`src/rtl/adc_reader_pkg.sv`:
```
// Shared types and defaults for the ADC sample reader: FSM state encoding,
// default sizing parameters and the ADC sample width.
package adc_reader_pkg;

  localparam int ADC_W       = 8;
  localparam int DEF_DEPTH   = 4;
  localparam int DEF_TIMEOUT = 512;
  localparam int DEF_HOLDOFF = 8;

  typedef enum logic [2:0] {
    IDLE,
    START,
    WAIT_BUSY,
    CONVERT,
    HOLD
  } state_t;

endpackage

```
`src/rtl/sample_fifo.sv`:
```
// Result FIFO: power-of-two depth, wrapping pointers. A push into a full FIFO
// is accepted only when a pop happens in the same cycle.
module sample_fifo #(
  parameter int DEPTH = 4,
  parameter int WIDTH = 8
) (
  input  logic             clk,
  input  logic             rst,
  input  logic             push,
  input  logic [WIDTH-1:0] push_data,
  input  logic             pop,
  output logic [WIDTH-1:0] pop_data,
  output logic             full,
  output logic             empty
);
  localparam int AW = $clog2(DEPTH);
  localparam int CW = $clog2(DEPTH) + 1;

  logic [WIDTH-1:0] r_mem [DEPTH];
  logic [AW-1:0]    r_wr;
  logic [AW-1:0]    r_rd;
  logic [CW-1:0]    r_count;
  logic             w_push;
  logic             w_pop;

  assign empty    = (r_count == '0);
  assign full     = (r_count == CW'(DEPTH));
  assign w_pop    = pop && !empty;
  assign w_push   = push && (!full || w_pop);
  assign pop_data = empty ? '0 : r_mem[r_rd];

  always_ff @(posedge clk) begin
    if (rst) begin
      r_wr    <= '0;
      r_rd    <= '0;
      r_count <= '0;
    end else begin
      if (w_push) r_wr <= r_wr + AW'(1);
      if (w_pop)  r_rd <= r_rd + AW'(1);
      case ({w_push, w_pop})
        2'b10:   r_count <= r_count + CW'(1);
        2'b01:   r_count <= r_count - CW'(1);
        default: r_count <= r_count;
      endcase
    end
  end

  // Storage carries no reset; emptiness is tracked by the count alone.
  always_ff @(posedge clk) begin
    if (w_push) r_mem[r_wr] <= push_data;
  end

endmodule

```
`src/rtl/adc_sample_reader.sv`:
```
// Sequences ADC conversions (restart pulse, busy/valid wait with timeout,
// holdoff) and queues each captured sample into a valid/ready result FIFO.
module adc_sample_reader
  import adc_reader_pkg::*;
#(
  parameter int DEPTH   = DEF_DEPTH,
  parameter int TIMEOUT = DEF_TIMEOUT,
  parameter int HOLDOFF = DEF_HOLDOFF
) (
  input  logic             clk,
  input  logic             rst,
  input  logic             enable,
  output logic             adc_restart,
  input  logic             adc_busy,
  input  logic             adc_valid,
  input  logic [ADC_W-1:0] adc_data,
  output logic             out_valid,
  input  logic             out_ready,
  output logic [ADC_W-1:0] out_data,
  output logic [7:0]       ovf_count,
  output logic             timeout_err
);
  localparam int TW = $clog2(TIMEOUT) + 1;
  localparam int HW = $clog2(HOLDOFF + 1) + 1;

  state_t        r_state;
  state_t        w_next;
  logic [TW-1:0] r_to_cnt;
  logic [HW-1:0] r_hold_cnt;
  logic          r_armed;
  logic          r_restart;
  logic          r_timeout_err;
  logic [7:0]    r_ovf;
  logic          w_in_conv;
  logic          w_capture;
  logic          w_to_hit;
  logic          w_hold_done;
  logic          w_full;
  logic          w_empty;
  logic          w_pop;
  logic          w_drop;

  function automatic logic [7:0] sat_inc8(input logic [7:0] v);
    return (v == 8'hFF) ? v : v + 8'd1;
  endfunction

  assign w_in_conv   = (r_state == WAIT_BUSY) || (r_state == CONVERT);
  assign w_capture   = adc_valid && (((r_state == WAIT_BUSY) && !adc_busy) ||
                                     (r_state == CONVERT));
  // A capture on the final allowed cycle still wins over the timeout.
  assign w_to_hit    = w_in_conv && !w_capture &&
                       ((r_to_cnt + TW'(1)) == TW'(TIMEOUT - 1));
  assign w_hold_done = (int'(r_hold_cnt) + 1) >= HOLDOFF;
  assign w_pop       = out_ready && !w_empty;
  assign w_drop      = w_capture && w_full && !w_pop;

  always_comb begin
    w_next = r_state;
    case (r_state)
      IDLE:      if (enable && r_armed) w_next = START;
      START:     w_next = WAIT_BUSY;
      WAIT_BUSY: begin
        if (w_capture || w_to_hit) w_next = HOLD;
        else if (adc_busy)         w_next = CONVERT;
      end
      CONVERT:   if (w_capture || w_to_hit) w_next = HOLD;
      HOLD:      if (w_hold_done) w_next = enable ? START : IDLE;
      default:   w_next = IDLE;
    endcase
  end

  // r_armed delays the first restart after reset release by one extra cycle.
  always_ff @(posedge clk) begin
    if (rst) begin
      r_state       <= IDLE;
      r_armed       <= 1'b0;
      r_restart     <= 1'b0;
      r_to_cnt      <= '0;
      r_hold_cnt    <= '0;
      r_timeout_err <= 1'b0;
      r_ovf         <= '0;
    end else begin
      r_state   <= w_next;
      r_armed   <= 1'b1;
      r_restart <= (w_next == START);
      if (r_state == START)  r_to_cnt <= '0;
      else if (w_in_conv)    r_to_cnt <= r_to_cnt + TW'(1);
      if (r_state == HOLD)   r_hold_cnt <= r_hold_cnt + HW'(1);
      else                   r_hold_cnt <= '0;
      if (w_to_hit)          r_timeout_err <= 1'b1;
      if (w_drop)            r_ovf <= sat_inc8(r_ovf);
    end
  end

  sample_fifo #(
    .DEPTH (DEPTH),
    .WIDTH (ADC_W)
  ) u_fifo (
    .clk       (clk),
    .rst       (rst),
    .push      (w_capture),
    .push_data (adc_data),
    .pop       (w_pop),
    .pop_data  (out_data),
    .full      (w_full),
    .empty     (w_empty)
  );

  assign adc_restart = r_restart;
  assign out_valid   = !w_empty;
  assign ovf_count   = r_ovf;
  assign timeout_err = r_timeout_err;

endmodule

```
`config.mk`:
```
export PLATFORM = ihp-sg13g2
export DESIGN_NAME = adc_sample_reader
export DESIGN_NICKNAME = d
export VERILOG_FILES = /design/src/rtl/adc_reader_pkg.sv /design/src/rtl/sample_fifo.sv /design/src/rtl/adc_sample_reader.sv
export SDC_FILE = /design/constraint.sdc
export NUM_CORES = 1
export LEC_CHECK = 0
export BUFFER_PORTS_ARGS = -buffer_cell sg13g2_buf_2
export CAP_MARGIN = 20
export CORE_MARGIN = 24
export CORE_UTILIZATION = 47
export CTS_CLUSTER_DIAMETER = 80
export DETAILED_ROUTE_END_ITERATION = 8
export PLACE_DENSITY_LB_ADDON = 0.2
export SKIP_CTS_REPAIR_TIMING = 1
export SLEW_MARGIN = 20
export SYNTH_ARGS = -nofsm -noshare
export SYNTH_HDL_FRONTEND = slang
export SYNTH_SLANG_ARGS = --single-unit
```
`constraint.sdc`:
```
create_clock -name clk -period 2 [get_ports clk]
set_clock_uncertainty 0.2 [all_clocks]
set_input_delay 0.2 -clock clk [delete_from_list [all_inputs] [get_ports clk]]
set_output_delay 0.2 -clock clk [all_outputs]
set_load 0.05 [all_outputs]
```
==> flow_metrics.py, run 1 <==
metrics = {
    "outcome": {
        "status": "finished with violations",
        "violations": "negative hold slack, max-fanout violations",
    },
    "global_routing": {
        "use_metal3_pct": 8.475,
        "grt.busiest_layer": "Metal2",
        "grt.overflow.total": 0,
        "grt_usage_pct": 5.039,
        "metal2_usage_pct": 12.05,
        "grtUsagemetal4_pct": 0,
        "grt_pass1_wl_mm": 14.44,
        "antenna_found_initial": 0,
        "grt_max_degree": 17,
        "grt_pass1_vias": 2316,
    },
    "floorplan": {
        "die_area_mm2": 0.02590,
        "ios": 33,
        "fp.dieW_um": 160.9,
        "num_tap_cells": 0,
        "fp-row-count": 29,
        "floorplan.initialDensity_pct": 48.47,
        "die_h_um": 160.9,
        "core_area_mm2": 0.01237,
    },
    "clocking": {
        "cts_tree": "built",
        "cts_max_path_buffers": 2,
        "cts_inserted_buffers": 17,
        "clkSinkCount": 70,
        "root_buffer": "buf_4",
        "htree_num_levels": 4,
        "clkLatencyLatePin_ns": 0.33,
        "clk_pin_slew_ns": 0.03,
    },
    "routing": {
        "viasPerCell": 5.293,
        "drt_pass1_iterations": 4,
        "wl_mm": 8.985,
        "wire_per_inst_um": 21.24,
        "drc_errors": 0,
        "drt-initial-drc-count": 79,
        "ant_nets": 0,
        "vias": 2239,
    },
    "power_and_ir_drop": {
        "power.density_mw_per_mm2": 431.5,
        "p_total_uw": 3196,
        "ir_drop_mv": 3.620,
        "leakage_uw": 0.3463,
    },
    "timing": {
        "drv_fanout": 1,
        "finalHoldViolCount": 1,
        "fin_crit_ns": 1.747,
        "slew_violations": 0,
        "tightest_slew_ns": 0.4336,
        "fin_crit_sh_pct": 87.33,
        "clock.fmax_mhz": 572.5,
        "relSlewSlack_pct": 82.71,
        "hold_slack_ns": -0.01747,
        "rsz0062_at_grt": "false",
        "tns_ns": 0,
        "final-setup-viol-count": 0,
    },
    "final_layout": {
        "nets": 429,
        "syn2layout_area_growth_pct": 23.58,
        "final_util_pct": 59.90,
        "drive_gt1_share_pct": 13.24,
        "fin_area_mm2": 0.007406,
        "antennaDiodeCount": 0,
    },
    "synthesis": {
        "yosysTopAreaCell": "dfrbpq_1",
        "ys.flop_type": "dfrbpq_1",
        "ys_top_cells_by_count": "dfrbpq_1, mux2_1, nor2_1, xnor2_1",
        "synth_cell_types": 36,
        "synth_top_area_share_pct": 57.22,
        "synth_seq_area_share_pct": 57.22,
        "syn_area_mm2": 0.005993,
        "syn_area_per_cell_um2": 21.03,
        "ys_ff_latch": 70,
        "syn_inst": 285,
        "ys_warn_count": 1,
        "yosysMostFrequentCell": "dfrbpq_1",
        "synth_area_leaders": "dfrbpq_1, mux2_1, mux4_1",
    },
    "worst_setup_path": {
        "critPathLaunchType": "flop",
        "r2r_slack_ns": 0.36,
        "worstRegToRegCells": 5,
        "worstPathRequired_ns": 1.60,
        "r2r_start": "r_state[1]",
        "critPathMaxFanout": 8,
        "end_kind": "output pin",
        "reg2reg_to": "u_fifo.r_mem[1][0]",
        "worstPathArrival_ns": 1.35,
        "crit_type": "flop to output pin",
        "critical_path.endpoint": "out_data[5]",
    },
    "placement": {
        "placed_cell_area_mm2": 0.006748,
        "gp_congestion": 0.4976,
        "numPortBuffers": 32,
        "place_hpwl_mm": 6.545,
    },
    "hold_path": {
        "hold_class": "input pin to flop",
    },
    "job": {
        "maxCapViolations": 0,
    },
}
## cell type report
type,count,area (um^2)
Multi-Input combinational cell,191,2397
Fill cell,642,4959
Clock inverter,10,54.43
Timing Repair Buffer,53,560.7
Inverter,12,65.32
Tie cell,70,508.0
Sequential cell,70,3429
Clock buffer,17,391.9
## worst max-delay path, stage by stage (launching register included)
cell and delay [ns]:
dfrbpq_1 0.46, mux4_1 0.34, and2_1 0.09, buf_2 0.13
## power breakdown
group,switching (uW),internal [uW]
registers,25.4,1990
logic,65.8,108
clock network,391,617
total,482,2710
## routing by layer
layer	routed length [um]	part of all wire (%)
Metal4	122	1.4
Metal2	4673	52
Metal5	9	0.10
Metal3	4180	47
## worst min-delay path by stage
stage / from / endpoint / slack [ns] / depth (start not counted)
final: adc_valid / u_fifo.r_wr[0] / -0.02 / 5
after global routing: adc_valid / u_fifo.r_wr[0] / 0.0002 / 5
after CTS: enable / adc_restart / -0.18 / 3
after detailed placement: timeout_err / timeout_err / 0.08 / 2
after global placement: timeout_err / timeout_err / 0.08 / 2
after floorplan: r_hold_cnt[0] / r_hold_cnt[0] / 0.07 / 1
## sequential cells by signal, summed over array words and instances, names as in the netlist, named ones only
register        count
u_fifo.r_mem       32
r_to_cnt           10
ovf_count           8
r_hold_cnt          5
r_state             3
u_fifo.r_count      3
u_fifo.r_rd         2
u_fifo.r_wr         2
adc_restart         1
r_armed             1
timeout_err         1
## layout by cell type, fill, tap and decap left out, types with 2 or more instances in the layout
cell type / Yosys / final
nor4_1: 6 / 6
buf_2: 4 / 32
dfrbpq_1: 70 / 70
nand4_1: 5 / 5
buf_1: 6 / 8
or3_1: 3 / 3
tiehi: 1 / 70
a21oi_1: 8 / 8
nor3_1: 8 / 8
nand3b_1: 5 / 5
nand3_1: 7 / 7
and2_1: 12 / 12
and3_1: 3 / 3
nor2b_1: 3 / 3
nand2_1: 12 / 12
inv_1: 12 / 22
o21ai_1: 9 / 9
or2_1: 2 / 2
nand2b_1: 3 / 3
xnor2_1: 14 / 14
mux2_1: 32 / 32
dlygate4sd3_1: 0 / 13
xor2_1: 6 / 6
nor2_1: 32 / 32
buf_8: 0 / 16
mux4_1: 8 / 8
a221oi_1: 2 / 2
nor2_2: 2 / 2
## cell families (layout without fill, tap and decap cells)
group	after synthesis	count (layout)	share of synthesized area, %
other cells	1	70	0.1211
simple gates	110	110	16.92
buf+inv	23	92	2.664
mux	40	40	14.77
compound gates	21	21	3.451
xor+xnor	20	20	4.844
flops	70	70	57.22
## per-stage QoR
stage / cells / hold WS, ns / setup slack, ns
finish: 423 / -0.01747 / 0.2534
detailed placement: 383 / 0.08348 / 0.3766
global route: 423 / 0.0002460 / 0.1576
global placement: 383 / 0.07812 / 0.4163
floorplan: 354 / 0.06817 / 0.5947
CTS: 410 / -0.1758 / 0.2390
No activity file was read; power rests on OpenSTA's default activity.
==> run 2: changes to the inputs <==
--- a/config.mk
+++ b/config.mk
@@ -12,6 +12,7 @@
 export CTS_CLUSTER_DIAMETER = 80
 export DETAILED_ROUTE_END_ITERATION = 8
 export PLACE_DENSITY_LB_ADDON = 0.2
+export RECOVER_POWER = 50
 export SKIP_CTS_REPAIR_TIMING = 1
 export SLEW_MARGIN = 20
 export SYNTH_ARGS = -nofsm -noshare
==> flow_metrics.py, run 2 (synthesized netlist as in run 1, its figures left out) <==
metrics = {
    "final_layout": {
        "fin_area_mm2": 0.007377,
        "drive_gt1_share_pct": 9.929,
        "top_register": "u_fifo.r_mem",
        "syn2layout_area_growth_pct": 23.10,
        "largest_register_ffs": 32,
        "layout_common_cells": "dfrbpq_1, tiehi, nor2_1, mux2_1, inv_1",
        "nets": 429,
        "antennaDiodeCount": 0,
    },
    "floorplan": {
        "fp-row-count": 29,
        "floorplan.initialDensity_pct": 48.47,
        "ios": 33,
        "core_area_mm2": 0.01237,
        "num_tap_cells": 0,
        "die_h_um": 160.9,
        "die_area_mm2": 0.02590,
        "fp.dieW_um": 160.9,
    },
    "timing": {
        "rsz0062_at_grt": "false",
        "slew_violations": 0,
        "hold_slack_ns": -0.02335,
        "clock.fmax_mhz": 569.3,
        "relSlewSlack_pct": 82.33,
        "drv_fanout": 1,
        "tightest_slew_ns": 0.4432,
        "fin_crit_ns": 1.757,
        "final-setup-viol-count": 0,
        "fin_crit_sh_pct": 87.83,
        "finalHoldViolCount": 1,
        "tns_ns": 0,
    },
    "placement": {
        "numPortBuffers": 32,
        "place_hpwl_mm": 6.545,
        "gp_congestion": 0.4976,
        "placed_cell_area_mm2": 0.006748,
    },
    "hold_path": {
        "hold_class": "input pin to flop",
        "hp-start": "adc_valid",
    },
    "routing": {
        "vias": 2222,
        "ant_nets": 0,
        "metal4_length_um": 103,
        "wirelength_metal2_mm": 4.654,
        "drc_errors": 0,
        "viasPerCell": 5.253,
        "wl_metal3_mm": 4.234,
        "drt-initial-drc-count": 74,
        "wire_per_inst_um": 21.26,
        "wl_mm": 8.992,
        "drt_pass1_iterations": 4,
    },
    "power_and_ir_drop": {
        "power.density_mw_per_mm2": 433.3,
        "ir_drop_mv": 3.382,
        "leakage_uw": 0.3459,
    },
    "worst_setup_path": {
        "end_kind": "output pin",
        "cp_slowest_stage_delay_ns": 0.47,
        "crit_path_top_delay_cell": "dfrbpq_1",
        "critPathLaunchType": "flop",
        "worstPathArrival_ns": 1.36,
        "crit_chain": "mux4_1, and2_1, buf_2",
        "crit_type": "flop to output pin",
        "worstPathRequired_ns": 1.60,
        "r2r_start": "r_state[1]",
        "critPathMaxFanout": 8,
    },
    "global_routing": {
        "grt.overflow.total": 0,
        "grt_pass1_wl_mm": 14.44,
        "grt_max_degree": 17,
        "grt_usage_pct": 5.039,
        "antenna_found_initial": 0,
        "grt_pass1_vias": 2316,
    },
    "clocking": {
        "clkSinkCount": 70,
        "cts_max_path_buffers": 2,
        "cts_tree": "built",
        "root_buffer": "buf_4",
        "htree_num_levels": 4,
        "clk_pin_slew_ns": 0.03,
        "cts_inserted_buffers": 17,
        "clkLatencyLatePin_ns": 0.33,
    },
    "job": {
        "maxCapViolations": 0,
    },
    "outcome": {
        "violations": "negative hold slack, max-fanout violations",
        "status": "finished with violations",
    },
}
[run 2: cell count changes in the layout (fill, tap and decap cells not counted)]
| cell | change |
|---|---|
| buf_1 | +12 |
| buf_2 | -12 |
| nand2_1 | +1 |
| nand2_2 | -1 |
| nor2b_1 | +1 |
| nor2b_2 | -1 |
[run 2: power by group]
part           total, uW  switching [uW]  internal (uW)
Clock               1010             391            617
Sequential          2010            25.6           1990
Combinational        173            65.9            107
Total               3200             483           2710
[run 2: worst max-delay path: cells and delay by family (launching register included)]
kind | cells | cell delay [ns]
buffers and inverters | 1 | 0.13
AND/OR/NAND/NOR | 1 | 0.09
flip-flops | 1 | 0.47
multiplexers | 1 | 0.34
[run 2: final cells by class]
type | instances | area (um^2)
fill | 648 | 4988
clock buffer | 17 | 391.9
multi-input combinational | 191 | 2390
inverter | 12 | 65.32
clock inverter | 10 | 54.43
timing repair buffer | 53 | 538.9
tie | 70 | 508.0
sequential | 70 | 3429
[run 2: final timing paths]
path	end	slack, ns	cells after the start
hold / removal	u_fifo.r_wr[0]	-0.02	5
setup reg to reg	u_fifo.r_mem[1][0]	0.28	5
setup / recovery	out_data[5]	0.24	3
hold reg to reg	timeout_err	0.09	2
[run 2: stage by stage]
step	setup WS (ns)	hold slack (ns)	total power (uW)	instances	util, %
final	0.2434	-0.02335	3197	423	59.66
after global routing	0.1469	-0.004831	3308	423	59.66
after CTS	0.2390	-0.1758	3206	410	58.18
after detailed placement	0.3766	0.08348	2193	383	54.57
after global placement	0.4163	0.07812	2189	383	54.57
after floorplan	0.5947	0.06817	2152	354	-
[run 2: per-layer routing]
metal | track usage [%] | share of wire (%) | vias up
Metal1 | - | - | 1252
Metal2 | 12.05 | 52 | 949
Metal3 | 8.475 | 47 | 21
Metal4 | 0 | 1.1 | 0
Metal5 | 0 | 0 | -
==> run 3: changes to the inputs <==
--- a/config.mk
+++ b/config.mk
@@ -7,6 +7,7 @@
 export LEC_CHECK = 0
 export BUFFER_PORTS_ARGS = -buffer_cell sg13g2_buf_2
 export CAP_MARGIN = 20
+export CORE_ASPECT_RATIO = 2
 export CORE_MARGIN = 24
 export CORE_UTILIZATION = 47
 export CTS_CLUSTER_DIAMETER = 80
==> flow_metrics.py, run 3 (synthesized netlist as in run 1, its figures left out) <==
metrics = {
    "power_and_ir_drop": {
        "power.density_mw_per_mm2": 504.8,
        "ir_drop_mv": 5.821,
        "leakage_uw": 0.3357,
    },
    "routing": {
        "vias": 2253,
        "drt-initial-drc-count": 108,
        "ant_nets": 0,
        "drc_errors": 0,
        "wire_per_inst_um": 22.36,
        "drt_pass1_iterations": 4,
        "viasPerCell": 5.364,
        "wl_mm": 9.391,
    },
    "timing": {
        "drv_fanout": 1,
        "fin_crit_sh_pct": 85.65,
        "final-setup-viol-count": 0,
        "fin_crit_ns": 1.713,
        "slew_violations": 0,
        "tightest_slew_ns": 0.4100,
        "clock.fmax_mhz": 583.7,
        "relSlewSlack_pct": 83.65,
        "finalHoldViolCount": 1,
        "tns_ns": 0,
        "rsz0062_at_grt": "false",
        "hold_slack_ns": -0.007540,
    },
    "floorplan": {
        "floorplan.initialDensity_pct": 48.53,
        "core_area_mm2": 0.01235,
        "num_tap_cells": 0,
        "fp-row-count": 41,
        "fp.dieW_um": 127.8,
        "ios": 33,
        "die_h_um": 207.7,
        "die_area_mm2": 0.02655,
    },
    "worst_setup_path": {
        "crit_chain": "nor2b_1, and3_2, nand3_1, nor2_2, mux2_1",
        "cp_slowest_stage_delay_ns": 0.30,
        "worstPathRequired_ns": 1.97,
        "crit_type": "flop to flop",
        "worstPathArrival_ns": 1.69,
        "end_kind": "flop",
        "crit_path_top_delay_cell": "nor2_2",
        "worstRegToRegCells": 5,
        "critPathLaunchType": "flop",
        "critPathMaxFanout": 8,
    },
    "placement": {
        "place_hpwl_mm": 7.091,
        "numPortBuffers": 32,
        "placed_cell_area_mm2": 0.006748,
        "gp_congestion": 0.4699,
    },
    "final_layout": {
        "layout_common_cells": "dfrbpq_1, tiehi, nor2_1, mux2_1, inv_1",
        "syn2layout_area_growth_pct": 28.28,
        "drive_gt1_share_pct": 10.24,
        "fin_area_mm2": 0.007688,
        "final_util_pct": 62.25,
        "largest_register_ffs": 32,
        "antennaDiodeCount": 0,
        "top_register": "u_fifo.r_mem",
        "nets": 426,
    },
    "global_routing": {
        "grt_usage_pct": 5.424,
        "grt_pass1_vias": 2404,
        "grt_pass1_wl_mm": 15.42,
        "grt.overflow.total": 0,
        "antenna_found_initial": 0,
        "grt_max_degree": 17,
    },
    "clocking": {
        "cts_max_path_buffers": 2,
        "htree_num_levels": 4,
        "clkLatencyLatePin_ns": 0.29,
        "clk_pin_slew_ns": 0.03,
        "cts_tree": "built",
        "cts_inserted_buffers": 17,
        "clkSinkCount": 70,
        "root_buffer": "buf_8",
    },
    "outcome": {
        "violations": "negative hold slack, max-fanout violations",
        "status": "finished with violations",
    },
    "hold_path": {
        "worstHoldPathCells": 4,
        "hold_class": "input pin to flop",
    },
    "job": {
        "maxCapViolations": 0,
    },
}
-- run 3: layout make-up --
cell class | instances | area, um^2
clock buffers | 17 | 749.3
clock inverters | 10 | 54.43
fillers | 634 | 4661
inverters | 12 | 65.32
multi-input cells | 191 | 2390
flip-flops and latches | 70 | 3429
tie cells | 70 | 508.0
repair buffers | 50 | 491.7
-- run 3: power breakdown --
part / total [uW] / switching, uW / internal (uW)
clock network: 1690 / 479 / 1210
registers: 2020 / 28.8 / 1990
logic: 170 / 66.0 / 104
total: 3880 / 574 / 3310
-- run 3: routing by layer --
layer	vias to the layer above	track usage [%]	routed length, um
Metal4	0	0	87
Metal5	-	0	0
Metal2	982	15.13	5833
Metal3	20	7.432	3469
Metal1	1251	-	-
-- run 3: worst paths after layout --
kind                                   from                 end  slack [ns]
worst max-delay path             r_state[1]  u_fifo.r_mem[1][0]        0.29
worst min-delay path               adc_busy          r_state[0]      -0.008
worst max register to register   r_state[1]  u_fifo.r_mem[1][0]        0.29
worst min register to register  timeout_err         timeout_err        0.10
-- run 3: critical path: cells and delay by family (launching register included) --
family / cells / cell delay, ns
DFF: 1 / 0.21
muxes: 1 / 0.23
and+or+nand+nor: 4 / 0.94
-- run 3: stage by stage --
stage / power (uW) / setup WS (ns) / instances
floorplan: 2152 / 0.5947 / 354
global placement: 2192 / 0.3902 / 383
detailed placement: 2195 / 0.3564 / 383
CTS: 3894 / 0.3055 / 410
global route: 3990 / 0.1393 / 420
finish: 3880 / 0.2869 / 420
